==> config.mk <==
export PLATFORM = asap7
export DESIGN_NAME = reminder_timer
export DESIGN_NICKNAME = d
export VERILOG_FILES = /design/src/rtl/reminder_pkg.sv /design/src/rtl/reminder_timer_tick_divider.sv /design/src/rtl/reminder_timer.sv
export SDC_FILE = /design/constraint.sdc
export NUM_CORES = 1
export LEC_CHECK = 0
export ABC_AREA = 1
export BUFFER_PORTS_ARGS = -buffer_cell BUFx4_ASAP7_75t_R
export CORE_MARGIN = 0.5
export CORE_UTILIZATION = 59
export CORNER = BC
export DETAILED_ROUTE_END_ITERATION = 10
export PLACE_DENSITY = 0.8
export SLEW_MARGIN = 10
export SYNTH_ARGS = -nofsm -noshare
export SYNTH_HDL_FRONTEND = slang
export SYNTH_SLANG_ARGS = --single-unit
==> constraint.sdc <==
# times in ps, capacitances in fF
create_clock -name CLOCK_50 -period 273 [get_ports CLOCK_50]
set_input_delay 0 -clock CLOCK_50 [delete_from_list [all_inputs] [get_ports CLOCK_50]]
set_output_delay 0 -clock CLOCK_50 [all_outputs]
set_load 2 [all_outputs]
==> src/rtl/reminder_pkg.sv <==
// Shared types and helpers for the water-reminder countdown engine.
// Optional snooze support is selected with the REMINDER_SNOOZE_EN macro
// (see reminder_timer.sv); nothing here depends on it.
package reminder_pkg;

   typedef enum logic [1:0] {OFF, RUN, PAUSE, ALERT} state_t;

   localparam logic [1:0] MODE_OFF   = 2'b00;
   localparam logic [1:0] MODE_RUN   = 2'b01;
   localparam logic [1:0] MODE_PAUSE = 2'b10;
   localparam logic [1:0] MODE_TEST  = 2'b11;

   typedef logic [3:0] bcd_t;

   typedef struct packed {
      bcd_t tens;
      bcd_t ones;
   } bcd2_t;

   // Snooze reload length in minutes
   localparam int unsigned SNOOZE_MIN = 5;

   // Interval in minutes = step * (sel + 1), returned as two BCD digits
   function automatic bcd2_t interval_to_bcd(input logic [3:0] sel, input int unsigned step);
      int unsigned m;
      bcd2_t       r;
      m      = step * (32'(sel) + 32'd1);
      r.tens = 4'(m / 32'd10);
      r.ones = 4'(m % 32'd10);
      return r;
   endfunction

endpackage

==> src/rtl/reminder_timer_tick_divider.sv <==
// Dual-rate seconds divider: counts 0..DIV-1 and pulses sec_tick on the
// wrap cycle. DIV is TICK_DIV normally, TEST_DIV when fast is set.
// clear forces the count to 0, hold freezes it.
module tick_divider #(
   parameter int unsigned TICK_DIV = 50_000_000,
   parameter int unsigned TEST_DIV = 50_000
) (
   input  logic clk,
   input  logic rst_n,
   input  logic fast,
   input  logic hold,
   input  logic clear,
   output logic sec_tick
);

   localparam int unsigned MAX_DIV = (TICK_DIV > TEST_DIV) ? TICK_DIV : TEST_DIV;
   localparam int          CNT_W   = $clog2(MAX_DIV + 1);

   logic [CNT_W-1:0] cnt;
   logic [CNT_W-1:0] lim;
   logic             wrap;

   // A count already past the new limit (rate switched mid-second) wraps at once
   assign lim      = fast ? CNT_W'(TEST_DIV - 1) : CNT_W'(TICK_DIV - 1);
   assign wrap     = !clear && !hold && (cnt >= lim);
   assign sec_tick = wrap;

   // Counter: clear wins over hold, hold freezes, otherwise count and wrap
   always_ff @(posedge clk or negedge rst_n) begin
      if (!rst_n) begin
         cnt <= '0;
      end else if (clear) begin
         cnt <= '0;
      end else if (!hold) begin
         cnt <= wrap ? '0 : cnt + CNT_W'(1);
      end
   end

endmodule

==> src/rtl/reminder_timer.sv <==
// Water-reminder countdown engine. Drives BCD mm:ss remaining time, the alert
// flag and a saturating BCD drink counter to the VGA display stage.
// Build option: define REMINDER_SNOOZE_EN to add the snooze input, which in
// ALERT reloads SNOOZE_MIN minutes without counting a drink.
module reminder_timer
   import reminder_pkg::*;
#(
   parameter int unsigned TICK_DIV = 50_000_000,
   parameter int unsigned TEST_DIV = 50_000,
   parameter int unsigned STEP_MIN = 5
) (
   input  logic       CLOCK_50,
   input  logic       reset_n,
   input  logic [3:0] interval_sel,
   input  logic [1:0] mode,
   input  logic       ack,
`ifdef REMINDER_SNOOZE_EN
   input  logic       snooze,
`endif
   output logic [3:0] min_tens,
   output logic [3:0] min_ones,
   output logic [3:0] sec_tens,
   output logic [3:0] sec_ones,
   output logic       alert,
   output logic [3:0] drink_tens,
   output logic [3:0] drink_ones,
   output logic       sec_tick
);

   // Decrement a BCD mm:ss value by one second, borrowing through the digits
   function automatic logic [15:0] bcd_time_dec(input logic [15:0] t);
      logic [15:0] r;
      r = t;
      if (t[3:0] != 4'd0) begin
         r[3:0] = t[3:0] - 4'd1;
      end else begin
         r[3:0] = 4'd9;
         if (t[7:4] != 4'd0) begin
            r[7:4] = t[7:4] - 4'd1;
         end else begin
            r[7:4] = 4'd5;
            if (t[11:8] != 4'd0) begin
               r[11:8] = t[11:8] - 4'd1;
            end else begin
               r[11:8]  = 4'd9;
               r[15:12] = t[15:12] - 4'd1;
            end
         end
      end
      return r;
   endfunction

   // Two-digit BCD increment that sticks at 99
   function automatic bcd2_t drink_inc_sat(input bcd2_t d);
      bcd2_t r;
      r = d;
      if (d == 8'h99) begin
         r = d;
      end else if (d.ones == 4'd9) begin
         r.ones = 4'd0;
         r.tens = d.tens + 4'd1;
      end else begin
         r.ones = d.ones + 4'd1;
      end
      return r;
   endfunction

   localparam logic [15:0] SNOOZE_TIME = {4'(SNOOZE_MIN / 10), 4'(SNOOZE_MIN % 10), 8'h00};

   state_t      state;
   logic [15:0] time_q;
   logic        alert_q;
   bcd2_t       drinks;
   bcd2_t       ivl;
   logic        ack_p0, ack_p1, ack_p2;
   logic        ack_pulse;
   logic        run_en;
   logic        div_clear;
   logic        tick;

   assign ivl = interval_to_bcd(interval_sel, STEP_MIN);

   // ack synchronizer and rising-edge detect; pulse lands 2 cycles after ack rises
   always_ff @(posedge CLOCK_50 or negedge reset_n) begin
      if (!reset_n) begin
         ack_p0 <= 1'b0;
         ack_p1 <= 1'b0;
         ack_p2 <= 1'b0;
      end else begin
         ack_p0 <= ack;
         ack_p1 <= ack_p0;
         ack_p2 <= ack_p1;
      end
   end

   assign ack_pulse = ack_p1 & ~ack_p2;

`ifdef REMINDER_SNOOZE_EN
   logic snz_p0, snz_p1, snz_p2;
   logic snz_pulse;

   // snooze synchronizer and rising-edge detect, same timing as ack
   always_ff @(posedge CLOCK_50 or negedge reset_n) begin
      if (!reset_n) begin
         snz_p0 <= 1'b0;
         snz_p1 <= 1'b0;
         snz_p2 <= 1'b0;
      end else begin
         snz_p0 <= snooze;
         snz_p1 <= snz_p0;
         snz_p2 <= snz_p1;
      end
   end

   assign snz_pulse = snz_p1 & ~snz_p2;
`endif

   // Divider counts only in RUN; a mode-00 request in RUN freezes it for the exit cycle
   assign run_en    = (state == RUN) && (mode != MODE_OFF);
   assign div_clear = (state == OFF) || (state == ALERT);

   tick_divider #(
      .TICK_DIV (TICK_DIV),
      .TEST_DIV (TEST_DIV)
   ) u_div (
      .clk      (CLOCK_50),
      .rst_n    (reset_n),
      .fast     (mode == MODE_TEST),
      .hold     (!run_en),
      .clear    (div_clear),
      .sec_tick (tick)
   );

   // Main FSM: countdown, alert, acknowledge and drink counting
   always_ff @(posedge CLOCK_50 or negedge reset_n) begin
      if (!reset_n) begin
         state   <= OFF;
         time_q  <= 16'h0000;
         alert_q <= 1'b0;
         drinks  <= '0;
      end else begin
         case (state)
            OFF: begin
               time_q  <= {ivl, 8'h00};
               alert_q <= 1'b0;
               if (mode == MODE_RUN || mode == MODE_TEST) state <= RUN;
            end
            RUN: begin
               if (mode == MODE_OFF) begin
                  state <= OFF;
               end else begin
                  if (tick) time_q <= bcd_time_dec(time_q);
                  if (tick && time_q == 16'h0001) begin
                     state   <= ALERT;
                     alert_q <= 1'b1;
                  end else if (mode == MODE_PAUSE) begin
                     state <= PAUSE;
                  end
               end
            end
            PAUSE: begin
               if (mode == MODE_OFF) state <= OFF;
               else if (mode == MODE_RUN || mode == MODE_TEST) state <= RUN;
            end
            ALERT: begin
               if (mode == MODE_OFF) begin
                  state   <= OFF;
                  alert_q <= 1'b0;
               end else if (ack_pulse) begin
                  drinks  <= drink_inc_sat(drinks);
                  time_q  <= {ivl, 8'h00};
                  alert_q <= 1'b0;
                  state   <= RUN;
`ifdef REMINDER_SNOOZE_EN
               end else if (snz_pulse) begin
                  time_q  <= SNOOZE_TIME;
                  alert_q <= 1'b0;
                  state   <= RUN;
`endif
               end
            end
            default: state <= OFF;
         endcase
      end
   end

   // OFF shows the live interval so switch changes (and reset) appear immediately
   assign {min_tens, min_ones, sec_tens, sec_ones} = (state == OFF) ? {ivl, 8'h00} : time_q;
   assign alert      = alert_q;
   assign drink_tens = drinks.tens;
   assign drink_ones = drinks.ones;
   assign sec_tick   = tick;

endmodule

==> results by group, run 1 <==
Status
  – Status: complete, no violations

Setup path
  – Crit Path Class: flip-flop to flip-flop
  – Nature of the critical path startpoint: flip-flop
  – Delay-heaviest family, CP: simple AND/OR/NAND/NOR gates
  – Critical path arrival: 296 ps
  – Worst path required time: 304 ps
  – CP Capture Type: flip-flop
  – CP peak stage delay: 60 ps
  – CP max FO: 11
  – Crit path cell chain: INVx2 -> NAND2x2 -> INVx4 -> NAND2x1 -> AND2x2 -> BUFx3 -> NOR2x1 -> INVx1 -> NOR2x1 -> AND2x2 -> INVx1 -> AND3x1
  – CP bufs+invs: 5
  – Critical-path top delay cell: DFFASRHQNx1

Floorplanning
  – Starting density of the core: 59.6%
  – Die Y: 11.3 microns
  – Core ar.: 105 sq um
  – Row Count: 38
  – Io pins: 35
  – Die ar.: 128 sq um
  – Die X: 11.3 microns

STA
  – Post-layout minimum cycle time: 264 ps
  – Measured slew at the worst slew-check pin: 192 ps
  – RSZ-0062 raised after global routing: no
  – Period utilization: 96.9%
  – Fin. max-slew vios: 0
  – Clock skew: 5.74 ps
  – F_max: 3.78 GHz
  – Relative slew slack: 40.1%
  – Final setup violation count: 0
  – Worst setup slack after layout: 8.52 ps
  – Setup TNS: 0 ps
  – Hold Violations, Final: 0

Pwr
  – Pint: 0.781 mW
  – Sw power: 0.781 mW
  – PD cells: 21600 nW/um^2
  – Combinational share of power: 65.1%
  – Clock network fraction of total power: 8.8%
  – Seq pwr share: 26.1%
  – Max VDD drop: 10.8 mV
  – Switching Share: 50.0%
  – Pwr Total: 1.56 mW
  – Leak: 38.6 nW

Route
  – M3 WL post-DR: 605 microns
  – 1st-pass router iterations: 4
  – Routed wl M4: 95 microns
  – DR top layer: M5
  – Vias per cell: 6.54
  – Vias: 4536
  – Drt total wl: 1120 microns
  – M2 Wirelength: 403 microns
  – WL/cell: 1.62 microns
  – Drt drc: 0
  – Iter 0 DRT Violations: 82
  – Routed Antenna Nets: 0

Layout
  – Commonest non-fill, non-tap cell in the layout: INVx1
  – Cell area after layout: 72.4 sq um
  – Proportion of layout cells with a drive suffix above 1: 22.5%
  – Antenna diodes: 0
  – Most frequent cells in the layout: 78 x INVx1, 67 x NAND2x1, 67 x NOR2x1
  – P&R area growth vs syn: 15.4%
  – Final nets: 626

Global route
  – Largest net degree at the start of global routing: 57
  – Vias in the first global route: 4140
  – Global-route wire length before repair: 1870 microns
  – Total GRT Usage: 11.4%
  – Grt ovf: 0

Clock network
  – Worst-Skew Late Latency: 45 ps
  – CTS sink count: 56
  – CTS tree: done
  – Reg clk slew, reported paths: 40 ps
  – Longest Clk Path Bufs: 2
  – Total CTS buffers: 5
  – Clock root buffer: BUFx2
  – Htree depth: 2

Logic synthesis
  – Yosys cell types: 35
  – Yosys warnings: 1
  – Xor-xnor portion of the synthesized cell area: 4.35%
  – Cell count after synthesis: 507
  – Mapped Area: 62.7 sq um
  – Post-synthesis adder-cell area fraction: 0%
  – Main combinational cell family by area after synthesis: simple AND/OR/NAND/NOR gates
  – Sequential cell area fraction in the yosys report: 33.9%
  – Synthesized flop and latch total: 56
  – Simple-gate portion of the synthesized area: 35.2%
  – Syn avg cell area: 0.124 sq um
  – Compound-Gate Fraction of Synth Area: 18.5%

Placement
  – Cell Area, Placed: 70.6 sq um
  – Pre-CTS setup slack: 19.3 ps
  – Port Buffer Count: 34
  – Hpwl dp: 880 microns
  – RD Place Congestion: 0.551

Run
  – Maxcap violations: 0

Worst hold path
  – Hold crit path type: input port to flip-flop
[synthesized netlist by cell type]
cell	number	area, sq um
OA211x2	4	0.467
AND4x1	5	0.510
BUFx3	2	0.175
AOI22x1	1	0.146
NOR3x1	3	0.481
OR4x1	8	0.816
OR2x2	4	0.350
INVx1	78	3.41
AOI21x1	22	2.57
OR5x1	3	0.350
OR3x1	1	0.0875
BUFx6f	1	0.146
INVx3	1	0.0729
NOR2x1	67	5.86
DFFASRHQNx1	56	21.2
AO21x1	23	2.01
NAND2x2	4	0.583
XOR2x2	15	2.41
AND3x1	33	2.89
TIEHIx1	1	0.0437
INVx2	1	0.0583
NOR2x2	2	0.292
BUFx2	11	0.802
NAND2x1	67	5.86
NAND3x2	1	0.292
OA21x2	11	1.12
AND5x1	1	0.117
INVx4	1	0.0875
XNOR2x2	2	0.321
AOI211x1	1	0.175
OAI21x1	43	5.02
BUFx12f	1	0.262
NAND3x1	11	1.76
AND2x2	21	1.84
AO21x2	1	0.102
[cell families after synthesis]
logic type | after synthesis
compound gates | 106
simple gates | 231
flops | 56
xor+xnor | 17
buf+inv | 96
other cells | 1
[path summary, 6_finish.rpt]
path | from | endpoint | slack [ps] | cells after the start
max | state[0] | u_div.cnt[6] | 9 | 12
min | interval_sel[2] | time_q[13] | 2 | 6
max reg2reg | state[0] | u_div.cnt[6] | 9 | 12
min reg2reg | ack_p0 | ack_p1 | 26 | 1
max in group asynchronous | reset_n | u_div.cnt[13] | 215 | 3
min in group asynchronous | reset_n | time_q[1] | 9 | 3
[flip-flops by register name, indices dropped and copies added (netlist names), 2 cells and up]
| register | count |
|---|---|
| u_div.cnt | 26 |
| time_q | 16 |
| drink_ones | 4 |
| drink_tens | 4 |
| state | 2 |
[repair_timing]
item / in CTS / in global routing
setup buffers: 0 / 2
hold buffers: 13 / 0
hold endpoints to repair: 62 / 0
resized for setup: 0 / 0
setup endpoints to repair: 0 / 1
[worst min-delay path: stages]
cell	delay (ps)
BUFx4	16
AOI21x1	6
OR2x2	15
OAI21x1	8
NAND3x1	11
NAND2x1	6
[routing by layer]
layer / vias to the layer above / GRT usage (%)
M1: 1785 / -
M2: 2476 / 26.0
M6: 0 / 0
M3: 251 / 25.3
M5: 0 / 1.96
M4: 24 / 1.77
M7: - / 0
[through the flow]
stage                     hold WS (ps)  std cells  utilization, %
after floorplan                  -16.9        562               -
after global placement            6.29        671            67.1
after detailed placement          6.34        671            67.1
after CTS                         1.26        692            68.6
after global routing             0.443        694            68.8
final                             1.74        694            68.8
[power by group through the flow]
stage	combinational, mW	clock, mW	sequential [mW]
4_1_cts	1.02	0.140	0.407
6_report	1.02	0.138	0.407
3_5_place_dp	1.00	0	0.415
5_1_grt	1.06	0.147	0.414
3_3_place_gp	0.992	0	0.412
2_1_floorplan	0.825	0	0.393
[layout make-up]
type                       count  area, sq um
sequential                    56         21.2
timing repair buffer          63         5.82
multi-input combinational    354         36.4
fill                         587         32.9
inverter                      81         3.63
tap                           76         2.22
clock inverter                 2        0.175
clock buffer                   6        0.437
tie                           56         2.45
Power figures use the tool's default switching activity.
==> run 2: changes to the inputs <==
--- a/config.mk
+++ b/config.mk
@@ -11,7 +11,7 @@
 export CORE_UTILIZATION = 59
 export CORNER = BC
 export DETAILED_ROUTE_END_ITERATION = 10
-export PLACE_DENSITY = 0.8
+export PLACE_DENSITY = 0.91
 export SLEW_MARGIN = 10
 export SYNTH_ARGS = -nofsm -noshare
 export SYNTH_HDL_FRONTEND = slang
==> run 2 against run 1 <==
Effect of this change:
- cell count increased by 0.72%
- wire length about the same
- critical path depth decreased by 2
- die area unchanged
- worst setup slack got worse by 5.9 ps
- critical endpoint is now u_div.cnt[14]
- first-iteration DRC count increased by 35%
- sequential share of layout area decreased by 0.37 points
- via count increased by 2.5%
- global-route usage increased by 0.13 points
- register-to-register slack got worse by 6 ps
- non-clock buffer count increased by 5
==> results by group, run 2 (synthesis gave the netlist of run 1 again) <==
Route
  – Vias: 4651 (+2.5%)
  – WL/cell: 1.60 microns (-0.80%)
  – Routed Antenna Nets: 0 (unchanged)
  – Drt drc: 0 (unchanged)
  – Iter 0 DRT Violations: 111 (+35%)
  – Vias per cell: 6.65 (+1.8%)
  – Drt total wl: 1120 microns (about the same)
  – 1st-pass router iterations: 4 (unchanged)

STA
  – RSZ-0062 raised after global routing: no
  – Final setup violation count: 0 (unchanged)
  – F_max: 3.70 GHz (-2.2%)
  – Post-layout minimum cycle time: 270 ps (+5.88 ps)
  – Period utilization: 99.0% (+2.2 points)
  – Setup TNS: 0 ps (unchanged)
  – Fin. max-slew vios: 0 (unchanged)
  – Worst Hold Slack: 1.15 ps (-0.590 ps)
  – Clock skew: 6.16 ps (+0.420 ps)
  – Relative slew slack: 35.7% (-4.5 points)
  – Hold Violations, Final: 0 (unchanged)
  – Measured slew at the worst slew-check pin: 206 ps (+14.4 ps)

Clock network
  – Longest Clk Path Bufs: 2 (unchanged)
  – CTS sink count: 56 (unchanged)
  – CTS tree: done
  – Htree depth: 2 (unchanged)
  – Reg clk slew, reported paths: 43 ps (+3 ps)
  – Clock root buffer: BUFx2
  – CTS resizes: 0 (unchanged)
  – Total CTS buffers: 5 (unchanged)
  – Worst-Skew Late Latency: 47 ps (about the same)

Pwr
  – Leak: 39.3 nW (+1.7%)
  – Switching Share: 50.5% (+0.52 points)
  – Pint: 0.782 mW (+0.20%)
  – Seq pwr share: 25.1% (-1.0 points)
  – Max VDD drop: 10.5 mV (-2.3%)
  – Sw power: 0.798 mW (+2.3%)
  – Combinational share of power: 65.1% (about the same)
  – Clock network fraction of total power: 9.7% (+0.9 points)
  – PD cells: 21600 nW/um^2 (about the same)

Global route
  – Largest net degree at the start of global routing: 57 (unchanged)
  – Grt ovf: 0 (unchanged)
  – Global-route wire length before repair: 1940 microns (+3.6%)
  – Vias in the first global route: 4377 (+5.7%)
  – Total GRT Usage: 11.5% (+0.13 points)

Layout
  – Top Registers: u_div.cnt: 26 flops, time_q: 16 flops
  – Commonest non-fill, non-tap cell in the layout: INVx1
  – Proportion of layout cells with a drive suffix above 1: 23.1% (+0.62 points)
  – P&R area growth vs syn: 16.9%
  – Most frequent cells in the layout: 78 x INVx1, 67 x NAND2x1, 67 x NOR2x1
  – Final std cells w/o fill: 699 (+0.72%)
  – Final nets: 631 (+0.80%)
  – Antenna diodes: 0 (unchanged)
  – Layout fillers: 533 (-9.2%)
  – Largest Register: u_div.cnt
  – Largest register FFs: 26 (unchanged)

Floorplanning
  – Die Y: 11.3 microns (unchanged)
  – Row Count: 38 (unchanged)
  – Core ar.: 105 sq um (unchanged)
  – Starting density of the core: 59.6% (unchanged)
  – Die ar.: 128 sq um (unchanged)
  – Io pins: 35 (unchanged)
  – Die X: 11.3 microns (unchanged)

Status
  – Status: complete, no violations

Setup path
  – Flop2flop setup slack: 3 ps (-6 ps)
  – Worst path required time: 306 ps (+2 ps)
  – Critical path arrival: 303 ps (+8 ps)
  – Nature of the critical path startpoint: flip-flop
  – RR Endpoint: u_div.cnt[14]
  – CP max FO: 22 (+11)
  – CP Capture Type: flip-flop
  – Path depth of the worst reg2reg path: 10 (-2)
  – Worst R2R Start: u_div.cnt[22]
  – Crit Path Class: flip-flop to flip-flop

Placement
  – Port Buffer Count: 34 (unchanged)
  – RD Place Congestion: 0.539 (-2.1%)
  – Placed cell count: 674 (+0.45%)
  – Hpwl dp: 877 microns (-0.26%)

Run
  – Maxcap violations: 0 (unchanged)

Worst hold path
  – Min-delay src: interval_sel[0]
  – Hold path depth: 6 (unchanged)
  – Hold crit path type: input port to flip-flop
  – Hold Path End: time_q[8]
==> run 2: cell types whose count changed in the layout (fill, tap and decap cells not counted), sizes merged <==
cell     previous run  this run
INV                83        82
BUF                69        73
CKINVDC             0         2
==> run 2: what timing repair did <==
action / 4_1_cts / 5_1_grt
endpoints found under the hold margin: 62 / 1
hold buffers: 15 / 1
setup buffers: 0 / 1
endpoints found under the setup margin: 0 / 4
==> run 2: stage by stage <==
| stage | instance area [sq um] | total power, mW | utilization, % | worst slack (ps) |
|---|---|---|---|---|
| 3_5_place_dp | 70.9 | 1.41 | 67.4 | 16.0 |
| 2_1_floorplan | 65.1 | 1.22 | - | 13.4 |
| 4_1_cts | 73.1 | 1.57 | 69.5 | 9.53 |
| 5_1_grt | 73.3 | 1.64 | 69.6 | 0.213 |
| 3_3_place_gp | 70.9 | 1.39 | 67.4 | 22.5 |
| 6_report | 73.3 | 1.58 | 69.6 | 2.64 |
==> run 2: worst max-delay path: stages (launching register included) <==
cell         delay (ps)
DFFASRHQNx1          61
INVx1                22
NOR2x1               17
AOI21x1              19
NOR3x1               16
NAND3x1              13
AOI21x1              15
NOR2x1               13
BUFx3                28
AND3x1               26
AO21x1               14
==> run 2: final cells by class <==
class	instances	area, sq um	share of cell area [%]
Clock inverter	3	0.773	1.05
Sequential cell	56	21.2	29.0
Tap cell	76	2.22	3.02
Tie cell	56	2.45	3.34
Inverter	81	3.63	4.95
Multi-Input combinational cell	354	36.4	49.7
Clock buffer	5	0.365	0.497
Timing Repair Buffer	68	6.21	8.47
==> run 2: worst max path at each step <==
stage                              from            end  slack [ps]
after global placement    u_div.cnt[13]  u_div.cnt[14]          23
after floorplan                state[0]  u_div.cnt[21]          13
after detailed placement       state[0]  u_div.cnt[21]          16
after global routing      u_div.cnt[22]  u_div.cnt[14]         0.2
final                     u_div.cnt[22]  u_div.cnt[14]           3
after CTS                      state[0]   u_div.cnt[6]          10
==> run 2: layer usage <==
layer	up-vias	global-route usage, %	wire (microns)
M7	-	0	0
M6	0	0	0
M5	0	1.56	17
M4	26	1.70	105
M3	262	25.8	617
M2	2568	26.5	382
M1	1795	-	-
==> run 2: power by group through the flow <==
| stage | clock network [mW] | registers, mW | logic, mW |
|---|---|---|---|
| after CTS | 0.155 | 0.397 | 1.02 |
| after detailed placement | 0 | 0.404 | 1.01 |
| after global routing | 0.162 | 0.402 | 1.07 |
| final | 0.154 | 0.397 | 1.03 |
| after floorplan | 0 | 0.393 | 0.825 |
| after global placement | 0 | 0.402 | 0.992 |
